$ cat config.mk
export PLATFORM = ihp-sg13g2
export DESIGN_NAME = prod_accum
export DESIGN_NICKNAME = d
export VERILOG_FILES = /design/src/rtl/prod_accum_pkg.sv /design/src/rtl/prod_accum_sat_add.sv /design/src/rtl/prod_accum.sv
export SDC_FILE = /design/constraint.sdc
export NUM_CORES = 1
export LEC_CHECK = 0
export CAP_MARGIN = 15
export CORE_UTILIZATION = 59
export CTS_BUF_LIST = sg13g2_buf_4
export DETAILED_ROUTE_END_ITERATION = 8
export DONT_BUFFER_PORTS = 1
export MAX_ROUTING_LAYER = Metal4
export PLACE_DENSITY = 0.73
export REMOVE_ABC_BUFFERS = 1
export SYNTH_ARGS = -nofsm -noshare
export SYNTH_HDL_FRONTEND = slang
export SYNTH_HIERARCHICAL = 1
export SYNTH_SLANG_ARGS = --single-unit
$ cat constraint.sdc
create_clock -name clk -period 2.1 [get_ports clk]
set_input_delay 0.42 -clock clk [delete_from_list [all_inputs] [get_ports clk]]
set_output_delay 0.42 -clock clk [all_outputs]
set_load 0.02 [all_outputs]
$ cat src/rtl/prod_accum_pkg.sv
// prod_accum_pkg
//   Shared definitions for the product accumulator slice: default data
//   widths (PROD_W matches the out width of shift_add_multi_4bit) and the
//   FSM state encodings used by prod_accum.
package prod_accum_pkg;

    // Default widths; the module parameters take their defaults from these.
    localparam int unsigned DEF_PROD_W = 8;
    localparam int unsigned DEF_ACC_W  = 11;
    localparam int unsigned DEF_CNT_W  = 4;

    // Controller state encodings.
    localparam logic [1:0] IDLE  = 2'd0;
    localparam logic [1:0] ACCUM = 2'd1;
    localparam logic [1:0] DONE  = 2'd2;

endpackage

$ cat src/rtl/prod_accum_sat_add.sv
// sat_add
//   Unsigned saturating adder: y = min(a + b, 2^A_W - 1).
//   Purely combinational.
// Ports:
//   a   [A_W-1:0]  accumulator operand
//   b   [B_W-1:0]  addend, zero-extended to A_W+1 bits (requires B_W <= A_W)
//   y   [A_W-1:0]  saturated sum
//   sat            high when the true sum did not fit and y was clamped
module sat_add
    import prod_accum_pkg::*;
#(
    parameter int unsigned A_W = DEF_ACC_W,
    parameter int unsigned B_W = DEF_PROD_W
) (
    input  logic [A_W-1:0] a,
    input  logic [B_W-1:0] b,
    output logic [A_W-1:0] y,
    output logic           sat
);

    logic [A_W:0] sum_ext;

    always_comb begin
        sum_ext = {1'b0, a} + {{(A_W + 1 - B_W){1'b0}}, b};
        // The carry out of the A_W-bit field is exactly the overflow condition.
        sat     = sum_ext[A_W];
        y       = sat ? '1 : sum_ext[A_W-1:0];
    end

endmodule

$ cat src/rtl/prod_accum.sv
// prod_accum
//   Accumulates a programmed number of unsigned products into a saturating
//   sum (MAC back end for the shift-add multiplier). A start/len command
//   opens a run; each in_valid cycle in ACCUM adds one term. When the last
//   term is taken the block spends exactly one cycle in DONE, pulsing
//   sum_valid, and accepts a new command in that same cycle.
// Ports:
//   clk        rising-edge clock
//   n_rst      asynchronous active-low reset
//   start      command strobe, honoured only in IDLE or DONE
//   len        number of terms to accumulate, sampled with start
//   in_valid   prod is a valid term this cycle
//   prod       unsigned product input
//   busy       high while accumulating
//   sum_valid  one-cycle completion pulse
//   sum        accumulator register, held until the next accepted start
//   ovf        sticky saturation flag, cleared by an accepted start
module prod_accum
    import prod_accum_pkg::*;
#(
    parameter int unsigned PROD_W = DEF_PROD_W,
    parameter int unsigned ACC_W  = DEF_ACC_W,
    parameter int unsigned CNT_W  = DEF_CNT_W
) (
    input  logic              clk,
    input  logic              n_rst,
    input  logic              start,
    input  logic [CNT_W-1:0]  len,
    input  logic              in_valid,
    input  logic [PROD_W-1:0] prod,
    output logic              busy,
    output logic              sum_valid,
    output logic [ACC_W-1:0]  sum,
    output logic              ovf
);

    logic [1:0]       state;
    logic [ACC_W-1:0] acc;
    logic [CNT_W-1:0] cnt;
    logic             ovf_q;

    logic [ACC_W-1:0] acc_next;
    logic             sat_hit;

    sat_add #(
        .A_W (ACC_W),
        .B_W (PROD_W)
    ) u_sat_add (
        .a   (acc),
        .b   (prod),
        .y   (acc_next),
        .sat (sat_hit)
    );

    always_ff @(posedge clk or negedge n_rst) begin
        if (!n_rst) begin
            state <= IDLE;
            acc   <= '0;
            cnt   <= '0;
            ovf_q <= 1'b0;
        end else begin
            case (state)
                // DONE shares IDLE's command handling so back-to-back
                // commands need no idle cycle in between.
                IDLE, DONE: begin
                    if (start) begin
                        acc   <= '0;
                        ovf_q <= 1'b0;
                        if (len != '0) begin
                            cnt   <= len;
                            state <= ACCUM;
                        end else begin
                            state <= DONE;
                        end
                    end else begin
                        state <= IDLE;
                    end
                end
                ACCUM: begin
                    if (in_valid) begin
                        acc <= acc_next;
                        cnt <= cnt - 1'b1;
                        if (sat_hit) begin
                            ovf_q <= 1'b1;
                        end
                        if (cnt == CNT_W'(1)) begin
                            state <= DONE;
                        end
                    end
                end
                default: state <= IDLE;
            endcase
        end
    end

    assign busy      = (state == ACCUM);
    assign sum_valid = (state == DONE);
    assign sum       = acc;
    assign ovf       = ovf_q;

endmodule

# After elaboration in Yosys (flattened, before gate mapping)
# Cells that the tools add are included.
# Widths: inputs -> output; s select.
# word_totals
ff_bits,18
latch_bits,0
ram_bits,0
romBits,0
in_bits,16
out_inout_bits,14
mem_count,0
# op_classes
n_addsub,2
n_mul,0
div_mod_pow,0
order_cmp,0
n_eq_ne,8
n_shift,0
muxes,17
n_bitwise,0
n_reduce_logical,8
# ops
operator,n
$mux 11,3
$pmux 11 s2,1
$add 11x8->12,1
$mux 4,3
$mux 2,4
$pmux 4 s2,1
$reduce_and 4->1,2
$ne 2x2->1 const B,3
$eq 4x1->1 const B,1
$ne 2x1->1 const B,2
$pmux 2 s2,1
$reduce_bool 4->1,1
$sub 4x1->4 const B,1
$mux 1,3
$reduce_and 3->1,1
$eq 2x1->1 const B,1
$eq 2x2->1 const B,1
$logic_not 2->1,1
$pmux 1 s2,1
$reduce_and 2->1,1
$reduce_bool 2->1,1
$reduce_or 2->1,1

# Longest topological paths before layout
# Gate-level depths: netlist (run 1).
# depth
depth_word,4
mapped_depth,9
ltp_nobuf,8

# Modules after synthesis
# The synthesis (run 1) kept the hierarchy.
# modules_own_cells
mod,instances,cells_per_inst,area_per_inst_um2
prod_accum,1,95,1567.5
sat_add,1,89,905.3

# Worst setup path before layout (run 1)
# Ideal clock, no wire load.
# synth_timing
kind,input port to flip-flop
from,in prod[4]
to,"reg acc[8], in the netlist sum[8]"
setup_time_ps,122
arrival_time_ps,1441
required_time_ps,1978
slack_ps,538
path_stages,9
n_path_buf,1
path_cell_list,buf_1 xnor2_1 nand2b_1 or4_2 a21oi_2 or2_2 mux2_1 nand3_1 o21ai_1
# synth_between
elab_chain_len,4
# synth_rtl
item,line_no,rtl
"start, declared",prod_accum.sv:30,"input logic [PROD_W-1:0] prod,"
$add 11x8->12,prod_accum_sat_add.sv:24,"sum_ext = {1'b0, a} + {{(A_W + 1 - B_W){1'b0}}, b};"
$mux 11,prod_accum_sat_add.sv:27,y = sat ? '1 : sum_ext[A_W-1:0];
net acc_next[8],prod_accum.sv:42,logic [ACC_W-1:0] acc_next;
$mux 11,prod_accum.sv:80,if (in_valid) begin
$pmux 11 s2,prod_accum.sv:62,case (state)
"end signal, assigned",prod_accum.sv:81,acc <= acc_next;
"end, declared",prod_accum.sv:38,logic [ACC_W-1:0] acc;
# The timed path passes the listed nets, and every way through them passes these cells. The select of a mux whose other input is x is not followed.
# A chain may end at the register's enable or synchronous reset.

# Worst setup path after layout (run 1)
# layout_timing
from,"reg acc[0], in the netlist sum[0]"
to,"reg ovf_q, in the netlist ovf"
# layout_between
elab_chain_len,3
# layout_rtl
item,line_no,rtl
$add 11x8->12,prod_accum_sat_add.sv:24,
net sat_hit,prod_accum.sv:43,logic sat_hit;
$ne 2x1->1 (no source line),-,
$reduce_and 4->1 (no source line),-,
"end signal, assigned",prod_accum.sv:60,ovf_q <= 1'b0;
"end signal, assigned",prod_accum.sv:68,ovf_q <= 1'b0;
"end signal, assigned",prod_accum.sv:84,ovf_q <= 1'b1;
"end, declared",prod_accum.sv:40,logic ovf_q;
# The timed path passes the listed nets, and every way through them passes these cells.

==> results.py, run 1 <==
metrics = {
    "critical_path": {
        "worstSetupStartpointType": "flip-flop",
        "critPathArrivalTime_ns": 1.79,
        "critPathMaxFanout": 7,
        "crit_type": "flip-flop to flip-flop",
        "crit_required_ns": 2.16,
        "worstSetupEndpointType": "flip-flop",
    },
    "placed_design": {
        "placed_cells": 183,
        "dp.final_hpwl_mm": 3.63,
        "gp_congestion": 0.617,
        "io_buffer_count": 0,
    },
    "synth": {
        "yosys_warnings": 4,
        "synth_area_leaders": "dfrbpq_1 36%, o21ai_1 10%, nand3_1 6.2%, inv_1 4.8%, xnor2_1 4.7%",
        "yosysTopAreaCellShare_pct": 35.7,
        "synth_top_area_cell": "dfrbpq_1",
        "syn_area_mm2": 0.00247,
        "postSynthAreaPerCell_um2": 13.4,
        "synthCells": 184,
        "seq_area_frac_synth_pct": 35.7,
        "synth-seq-cells": 18,
        "yosys.cell_types.count": 30,
    },
    "job": {
        "drv_cap": 0,
    },
    "power": {
        "power_density_mw_per_mm2": 666,
        "irDropWorstVdd_mv": 6.78,
        "internal_power_mw": 1.05,
        "p_sw_share_pct": 37.5,
        "power_leakage_nw": 96.5,
        "p_sw_uw": 630,
        "p_comb_share_pct": 38.9,
        "p_seq_share_pct": 51.0,
        "p_clk_share_pct": 10.1,
    },
    "clock_network": {
        "cts_max_path_buffers": 2,
        "clk_pin_slew_ns": 0.04,
        "clk_latency_ns": 0.18,
        "clock-sinks": 18,
        "post_cts_resize_count": 0,
        "ctsHoldBuffers": 0,
        "cts_setup_buffers": 0,
        "htreeDepth": 2,
        "clockRootBuffer": "buf_4",
        "cts_made_buffers": 5,
        "cts_tree": "built",
    },
    "sta": {
        "hold_viol": 0,
        "fanout_violations": 0,
        "worstMarginPinSlew_ns": 0.393,
        "slew_headroom_pct": 84.3,
        "finalSetupViolations": 0,
        "period_share_pct": 82.4,
        "rsz0062_at_grt": "false",
        "clock_skew_ns": 0.00367,
        "fmax_mhz": 578,
        "slew_violations": 0,
        "period_needed_ns": 1.73,
        "tns_ns": 0,
    },
    "global_route": {
        "grt_max_degree": 19,
        "grt_use_total_pct": 9.51,
        "grt_pass1_vias": 1133,
        "overflow": 0,
        "antenna_found_initial": 0,
        "grt_pass1_wl_mm": 7.28,
    },
    "route": {
        "drc": 0,
        "dr_total_vias": 1282,
        "vias_per_cell": 6.75,
        "dr.pass1.iters": 4,
        "ant_nets": 0,
        "avgRoutedWirePerCell_um": 24.5,
        "drt_wl_total_mm": 4.65,
        "drtIter0Drc": 105,
    },
    "layout": {
        "final_cell_mix": "28 x o21ai_1, 24 x inv_1, 18 x dfrbpq_1",
        "diodes": 0,
        "syn_to_final_growth_pct": 2.05,
        "instances_no_fill": 190,
        "drive_above_1_share_pct": 6.32,
        "post-route-util_pct": 64.9,
        "fin_nets": 206,
        "nFillCells": 204,
        "layout_commonest_cell": "o21ai_1",
    },
    "min_path": {
        "worstHoldPathType": "flip-flop to flip-flop",
    },
    "floorplanning": {
        "ios": 30,
        "fp.dieH_um": 99.7,
        "fp.dieArea_mm2": 0.00995,
        "taps": 0,
        "coreArea_mm2": 0.00389,
        "start_util_pct": 63.6,
        "rows": 16,
        "chipWidth_um": 99.7,
    },
    "run_status": {
        "status": "completed",
    },
}
-- critical path: stages, from the launching register on --
cell and delay (ns):
dfrbpq_1 0.27, a21o_1 0.17, a221oi_1 0.29, or4_2 0.22, a21oi_2 0.07, o21ai_1 0.32
inv_1 0.08, a21oi_1 0.10, o21ai_1 0.09
-- worst paths after layout --
| kind | startpoint | to | slack, ns | depth (start not counted) |
|---|---|---|---|---|
| setup / recovery | sum[0] | ovf | 0.37 | 8 |
| min in group asynchronous | n_rst | cnt[2] | 0.33 | 0 |
| hold reg to reg | cnt[2] | cnt[2] | 0.31 | 2 |
| hold / removal | cnt[2] | cnt[2] | 0.31 | 2 |
| setup reg to reg | sum[0] | ovf | 0.37 | 8 |
| max in group asynchronous | n_rst | sum[7] | 1.74 | 0 |
-- Yosys cell counts --
cell type and instances:
a21o_1 6, a21oi_1 6, a21oi_2 1, a221oi_1 3
a22oi_1 5, and2_1 3, and3_1 4, buf_1 2
buf_2 2, buf_4 1, buf_8 1, dfrbpq_1 18
inv_1 22, mux2_1 2, nand2_1 13, nand2_2 1
nand2b_1 6, nand3_1 17, nand3b_1 4, nand4_1 4
nor2_1 11, nor2b_1 4, nor3_1 2, nor4_2 1
o21ai_1 28, or2_1 3, or2_2 2, or4_2 1
xnor2_1 8, xor2_1 3
-- sequential cells by signal, summed over array words and instances (netlist names) --
register  flops
sum          11
ovf           1
cnt           4
state         2
-- area by class of cell --
class	instances	area (um2)	area share, %
multi-input combinational	138	1400	55.5
clock buffer	5	72.6	2.88
sequential	18	882	34.9
inverter	22	120	4.74
timing repair buffer	5	38.1	1.51
clock inverter	2	10.9	0.431
-- metrics by stage --
step           hold WS (ns)  power, mW  area (um2)  setup WS, ns
2_1_floorplan         0.277       1.34        2400         0.541
3_3_place_gp          0.293       1.48        2440         0.373
3_5_place_dp          0.299       1.51        2440         0.298
4_1_cts               0.311       1.69        2520         0.372
5_1_grt               0.313       1.81        2520         0.147
6_report              0.310       1.68        2520         0.370
-- layer usage --
metal | global-route usage [%] | routed length (um) | vias up
Metal1 | - | - | 658
Metal2 | 18.4 | 2450 | 581
Metal3 | 9.95 | 1990 | 43
Metal4 | 0 | 209 | 0
Metal5 | - | 0 | -
-- cell families (layout without fill, tap and decap cells) --
kind of cell           Yosys count  after routing  synth area share [%]
AO/OA/AOI/OAI                   49             49                  20.1
XOR/XNOR                        11             11                  6.46
buffers and inverters           28             34                  7.70
flip-flops                      18             18                  35.7
multiplexers                     2              2                  1.47
AND/OR/NAND/NOR                 76             76                  28.6
-- power groups by stage --
stage	logic, mW	clock network, mW	registers (mW)
4_1_cts	0.649	0.174	0.864
3_5_place_dp	0.647	0	0.867
5_1_grt	0.737	0.190	0.882
3_3_place_gp	0.621	0	0.861
6_report	0.654	0.169	0.859
2_1_floorplan	0.512	0	0.829
Power figures use the tool's default switching activity.
==> inputs of run 2 (changes only) <==
==> constraint.sdc (replaced) <==
create_clock -name clk -period 1.7 [get_ports clk]
set_input_delay 0.34 -clock clk [delete_from_list [all_inputs] [get_ports clk]]
set_output_delay 0.34 -clock clk [all_outputs]
set_load 0.02 [all_outputs]
==> run 2 against run 1 <==
Routed wire length decreased by 0.67%. Clock-buffer cell count unchanged. Core utilization increased by 0.89 points. Critical path depth unchanged. Largest power group unchanged. First-iteration DRC count decreased by 27%. Cell count increased by 2.6%. Cell area increased by 1.4%. Non-clock buffer count increased by 5.
==> results.py, run 2 (synthesis gave the netlist of run 1 again) <==
metrics = {
    "global_route": {
        "overflow": 0,
        "grt_pass1_vias": 1199,
        "grt_max_degree": 19,
        "antenna_found_initial": 0,
        "grt_use_total_pct": 9.72,
        "grt_pass1_wl_mm": 7.45,
    },
    "critical_path": {
        "worstSetupStartpointType": "flip-flop",
        "crit_type": "flip-flop to flip-flop",
        "rrSetupSlack_ns": 0.15,
        "r2r_cells": 8,
        "crit_path_max_incr_delay_ns": 0.30,
        "cp_top_family": "compound AO/OA/AOI/OAI gates",
        "worstSetupEndpointType": "flip-flop",
        "path_common_cell": "o21ai_1",
        "slowest_stage": "o21ai_1",
        "rr_startpoint": "sum[0]",
        "critPathBufInv": 0,
        "critPathArrivalTime_ns": 1.61,
        "critPathMaxFanout": 7,
        "crit_required_ns": 1.77,
        "regToRegEndpoint": "sum[1]",
        "crit_chain": "a21o_1 -> a221oi_1 -> or4_2 -> a21oi_2 -> o21ai_1 -> nand2_1 -> nand3_1 -> o21ai_1",
    },
    "clock_network": {
        "cts_max_path_buffers": 2,
        "clock-sinks": 18,
        "ctsHoldBuffers": 0,
        "clk_pin_slew_ns": 0.04,
        "post_cts_resize_count": 0,
        "cts_made_buffers": 5,
        "htreeDepth": 2,
        "clockRootBuffer": "buf_4",
        "cts_tree": "built",
        "clk_latency_ns": 0.19,
        "cts_setup_buffers": 0,
    },
    "sta": {
        "slew_headroom_pct": 86.5,
        "period_share_pct": 90.9,
        "rsz0062_at_grt": "false",
        "period_needed_ns": 1.55,
        "worstMarginPinSlew_ns": 0.337,
        "clock_skew_ns": 0.00552,
        "slew_violations": 0,
        "fanout_violations": 0,
        "hold_viol": 0,
        "finalSetupViolations": 0,
        "fmax_mhz": 647,
        "tns_ns": 0,
    },
    "layout": {
        "fin_nets": 211,
        "final_cell_mix": "28 x o21ai_1, 24 x inv_1, 18 x dfrbpq_1",
        "final_area_mm2": 0.00256,
        "post-route-util_pct": 65.8,
        "nFillCells": 215,
        "diodes": 0,
        "drive_above_1_share_pct": 5.64,
        "syn_to_final_growth_pct": 3.45,
        "largest_reg_flops": 11,
        "layout_commonest_cell": "o21ai_1",
    },
    "route": {
        "wl_metal4_um": 193,
        "wl_metal2_mm": 2.46,
        "drtIter0Drc": 77,
        "route.metal3.wl_mm": 1.97,
        "drc": 0,
        "dr_total_vias": 1298,
        "dr.pass1.iters": 4,
        "top_layer": "Metal4",
        "avgRoutedWirePerCell_um": 23.7,
        "vias_per_cell": 6.66,
        "drt_wl_total_mm": 4.62,
        "ant_nets": 0,
    },
    "power": {
        "power_density_mw_per_mm2": 821,
        "irDropWorstVdd_mv": 5.59,
        "power_leakage_nw": 92.2,
    },
    "floorplanning": {
        "rows": 16,
        "coreArea_mm2": 0.00389,
        "start_util_pct": 63.6,
        "fp.dieArea_mm2": 0.00995,
        "ios": 30,
        "chipWidth_um": 99.7,
        "taps": 0,
        "fp.dieH_um": 99.7,
    },
    "run_status": {
        "status": "completed",
    },
    "min_path": {
        "worstHoldPathType": "input pin to asynchronous set/reset pin",
    },
    "job": {
        "drv_cap": 0,
    },
    "placed_design": {
        "placed_area_mm2": 0.00247,
        "gp_congestion": 0.621,
        "dp.final_hpwl_mm": 3.65,
        "io_buffer_count": 0,
    },
}
==> run 2: cell type report <==
class	count	area (um2)	area share (%)
Timing Repair Buffer	10	72.6	2.84
Sequential cell	18	882	34.5
Clock buffer	5	72.6	2.84
Clock inverter	2	10.9	0.426
Inverter	22	120	4.68
Multi-Input combinational cell	138	1400	54.8
==> run 2: power breakdown <==
part / internal [mW] / total, mW / switching, mW
Combinational: 0.365 / 0.837 / 0.472
Sequential: 0.836 / 1.05 / 0.216
Clock: 0.112 / 0.211 / 0.0993
==> run 2: through the flow <==
| step | setup slack [ns] | hold slack, ns | power [mW] | cells |
|---|---|---|---|---|
| 3_3_place_gp | 0.203 | 0.294 | 1.85 | 188 |
| 5_1_grt | 0.00665 | 0.229 | 2.26 | 195 |
| 3_5_place_dp | 0.114 | 0.300 | 1.89 | 188 |
| 6_report | 0.155 | 0.248 | 2.10 | 195 |
| 2_1_floorplan | 0.221 | 0.277 | 1.66 | 178 |
| 4_1_cts | 0.149 | 0.246 | 2.11 | 195 |
==> run 2: worst max-delay path by stage <==
stage             from  slack [ns]  depth (start not counted)  endpoint
4_1_cts         sum[0]        0.15                          8    sum[1]
6_report        sum[0]        0.15                          8    sum[1]
3_5_place_dp   prod[0]        0.11                          8    sum[1]
2_1_floorplan  prod[0]        0.22                          8       ovf
3_3_place_gp   prod[0]        0.20                          8    sum[0]
5_1_grt         sum[0]       0.007                          8    sum[1]
==> run 2: per-layer routing <==
| layer | GRT usage (%) | up-vias |
|---|---|---|
| Metal1 | - | 667 |
| Metal2 | 18.8 | 589 |
| Metal3 | 10.2 | 42 |
| Metal4 | 0 | 0 |
| Metal5 | - | - |
==> inputs of run 3 (changes only) <==
--- a/config.mk
+++ b/config.mk
@@ -12,7 +12,6 @@
 export DONT_BUFFER_PORTS = 1
 export MAX_ROUTING_LAYER = Metal4
 export PLACE_DENSITY = 0.73
-export REMOVE_ABC_BUFFERS = 1
 export SYNTH_ARGS = -nofsm -noshare
 export SYNTH_HDL_FRONTEND = slang
 export SYNTH_HIERARCHICAL = 1
==> run 3 against run 2 <==
Global-route usage down 0.20 points. Largest power group unchanged. Cell count increased by 0.51%. Critical path type unchanged. Core utilization up 0.23 points. Clock power hardly changed. Cell area grew 0.35%.
==> results.py, run 3 (synthesis gave the netlist of run 1 again) <==
metrics = {
    "critical_path": {
        "worstSetupEndpointType": "flip-flop",
        "rrSetupSlack_ns": 0.20,
        "worstSetupStartpointType": "flip-flop",
        "critPathMaxFanout": 5,
        "regToRegEndpoint": "sum[5]",
        "rr_startpoint": "sum[1]",
        "crit_required_ns": 1.77,
        "r2r_cells": 9,
        "critPathArrivalTime_ns": 1.57,
        "crit_type": "flip-flop to flip-flop",
    },
    "global_route": {
        "grt_pass1_wl_mm": 7.43,
        "grt_use_total_pct": 9.52,
        "overflow": 0,
        "grt_pass1_vias": 1246,
        "antenna_found_initial": 0,
        "grt_max_degree": 19,
    },
    "sta": {
        "finalSetupViolations": 0,
        "clock_skew_ns": 0.00422,
        "hold-worst-slack_ns": 0.253,
        "fanout_violations": 0,
        "hold_viol": 0,
        "period_share_pct": 88.2,
        "fmax_mhz": 667,
        "slew_headroom_pct": 90.1,
        "period_needed_ns": 1.50,
        "worstMarginPinSlew_ns": 0.247,
        "tns_ns": 0,
        "slew_violations": 0,
        "fin_ws_ns": 0.201,
        "rsz0062_at_grt": "false",
    },
    "route": {
        "drc": 0,
        "drt_wl_total_mm": 4.72,
        "avgRoutedWirePerCell_um": 24.1,
        "drtIter0Drc": 123,
        "ant_nets": 0,
        "dr_total_vias": 1325,
        "dr.pass1.iters": 4,
        "vias_per_cell": 6.76,
    },
    "layout": {
        "layout_commonest_cell": "o21ai_1",
        "final_cell_mix": "28 x o21ai_1, 24 x inv_1, 18 x dfrbpq_1",
        "syn_to_final_growth_pct": 3.82,
        "diodes": 0,
        "instances_no_fill": 196,
        "largest_reg_flops": 11,
        "drive_above_1_share_pct": 6.12,
        "fin_nets": 212,
    },
    "placed_design": {
        "io_buffer_count": 0,
        "placed_cells": 188,
        "pre_cts_slack_ns": 0.139,
        "dp.final_hpwl_mm": 3.72,
        "gp_congestion": 0.604,
    },
    "power": {
        "irDropWorstVdd_mv": 10.0,
        "internal_power_mw": 1.31,
        "p_sw_uw": 791,
        "p_clk_share_pct": 10.1,
        "p_seq_share_pct": 49.8,
        "p_comb_share_pct": 40.1,
        "power_leakage_nw": 94.8,
        "power_density_mw_per_mm2": 820,
        "power.total_mw": 2.10,
        "p_sw_share_pct": 37.6,
    },
    "clock_network": {
        "cts_max_path_buffers": 2,
        "clock-sinks": 18,
        "clockRootBuffer": "buf_4",
        "htreeDepth": 2,
        "post_cts_resize_count": 0,
        "clk_latency_ns": 0.18,
        "cts_setup_buffers": 0,
        "ctsHoldBuffers": 0,
        "cts_made_buffers": 5,
        "clk_pin_slew_ns": 0.04,
        "cts_tree": "built",
    },
    "min_path": {
        "worstHoldPathType": "input pin to asynchronous set/reset pin",
    },
    "floorplanning": {
        "fp.dieArea_mm2": 0.00995,
        "chipWidth_um": 99.7,
        "fp.dieH_um": 99.7,
        "start_util_pct": 63.6,
        "rows": 16,
        "ios": 30,
        "coreArea_mm2": 0.00389,
        "taps": 0,
    },
    "synth": {
        "syn_nets": 200,
    },
    "run_status": {
        "status": "completed",
    },
    "job": {
        "drv_cap": 0,
    },
}
## run 3: changes by cell type in the layout (fill, tap and decap cells not counted)
cell / delta
buf_2: +1
## run 3: worst max-delay path by stage
| stage | start | endpoint | slack, ns | cells after the start |
|---|---|---|---|---|
| global route | sum[1] | sum[5] | 0.04 | 9 |
| CTS | sum[1] | sum[2] | 0.17 | 8 |
| floorplan | prod[4] | sum[8] | 0.22 | 9 |
| detailed placement | prod[0] | sum[2] | 0.14 | 8 |
| finish | sum[1] | sum[5] | 0.20 | 9 |
| global placement | prod[0] | ovf | 0.20 | 8 |
## run 3: layout make-up
type,count,area (um2)
Clock buffer,5,72.6
Clock inverter,2,10.9
Fill cell,199,1320
Inverter,22,120
Multi-Input combinational cell,138,1400
Sequential cell,18,882
Timing Repair Buffer,11,81.6
## run 3: routing by layer
| metal | wire length, um | vias up | track usage, % |
|---|---|---|---|
| Metal5 | 0 | - | - |
| Metal4 | 357 | 0 | 0.300 |
| Metal3 | 1990 | 56 | 9.77 |
| Metal2 | 2370 | 602 | 18.4 |
| Metal1 | - | 667 | - |
## run 3: critical path: stages, from the launching register on
cell	delay [ns]
dfrbpq_1	0.26
a21o_1	0.17
a221oi_1	0.20
buf_1	0.16
o21ai_1	0.14
a221oi_1	0.18
nand3b_1	0.11
o21ai_1	0.07
nand3_1	0.04
o21ai_1	0.04
## run 3: through the flow
step / area (um2) / utilization [%]
2_1_floorplan: 2470 / -
3_5_place_dp: 2470 / 63.6
5_1_grt: 2570 / 66.0
3_3_place_gp: 2470 / 63.6
6_report: 2570 / 66.0
4_1_cts: 2560 / 65.8
## run 3: power by group through the flow
stage	clock [mW]	sequential, mW	combinational (mW)
6_report	0.212	1.05	0.844
5_1_grt	0.237	1.07	0.955
4_1_cts	0.218	1.05	0.833
3_5_place_dp	0	1.06	0.826
3_3_place_gp	0	1.05	0.791
2_1_floorplan	0	1.01	0.696
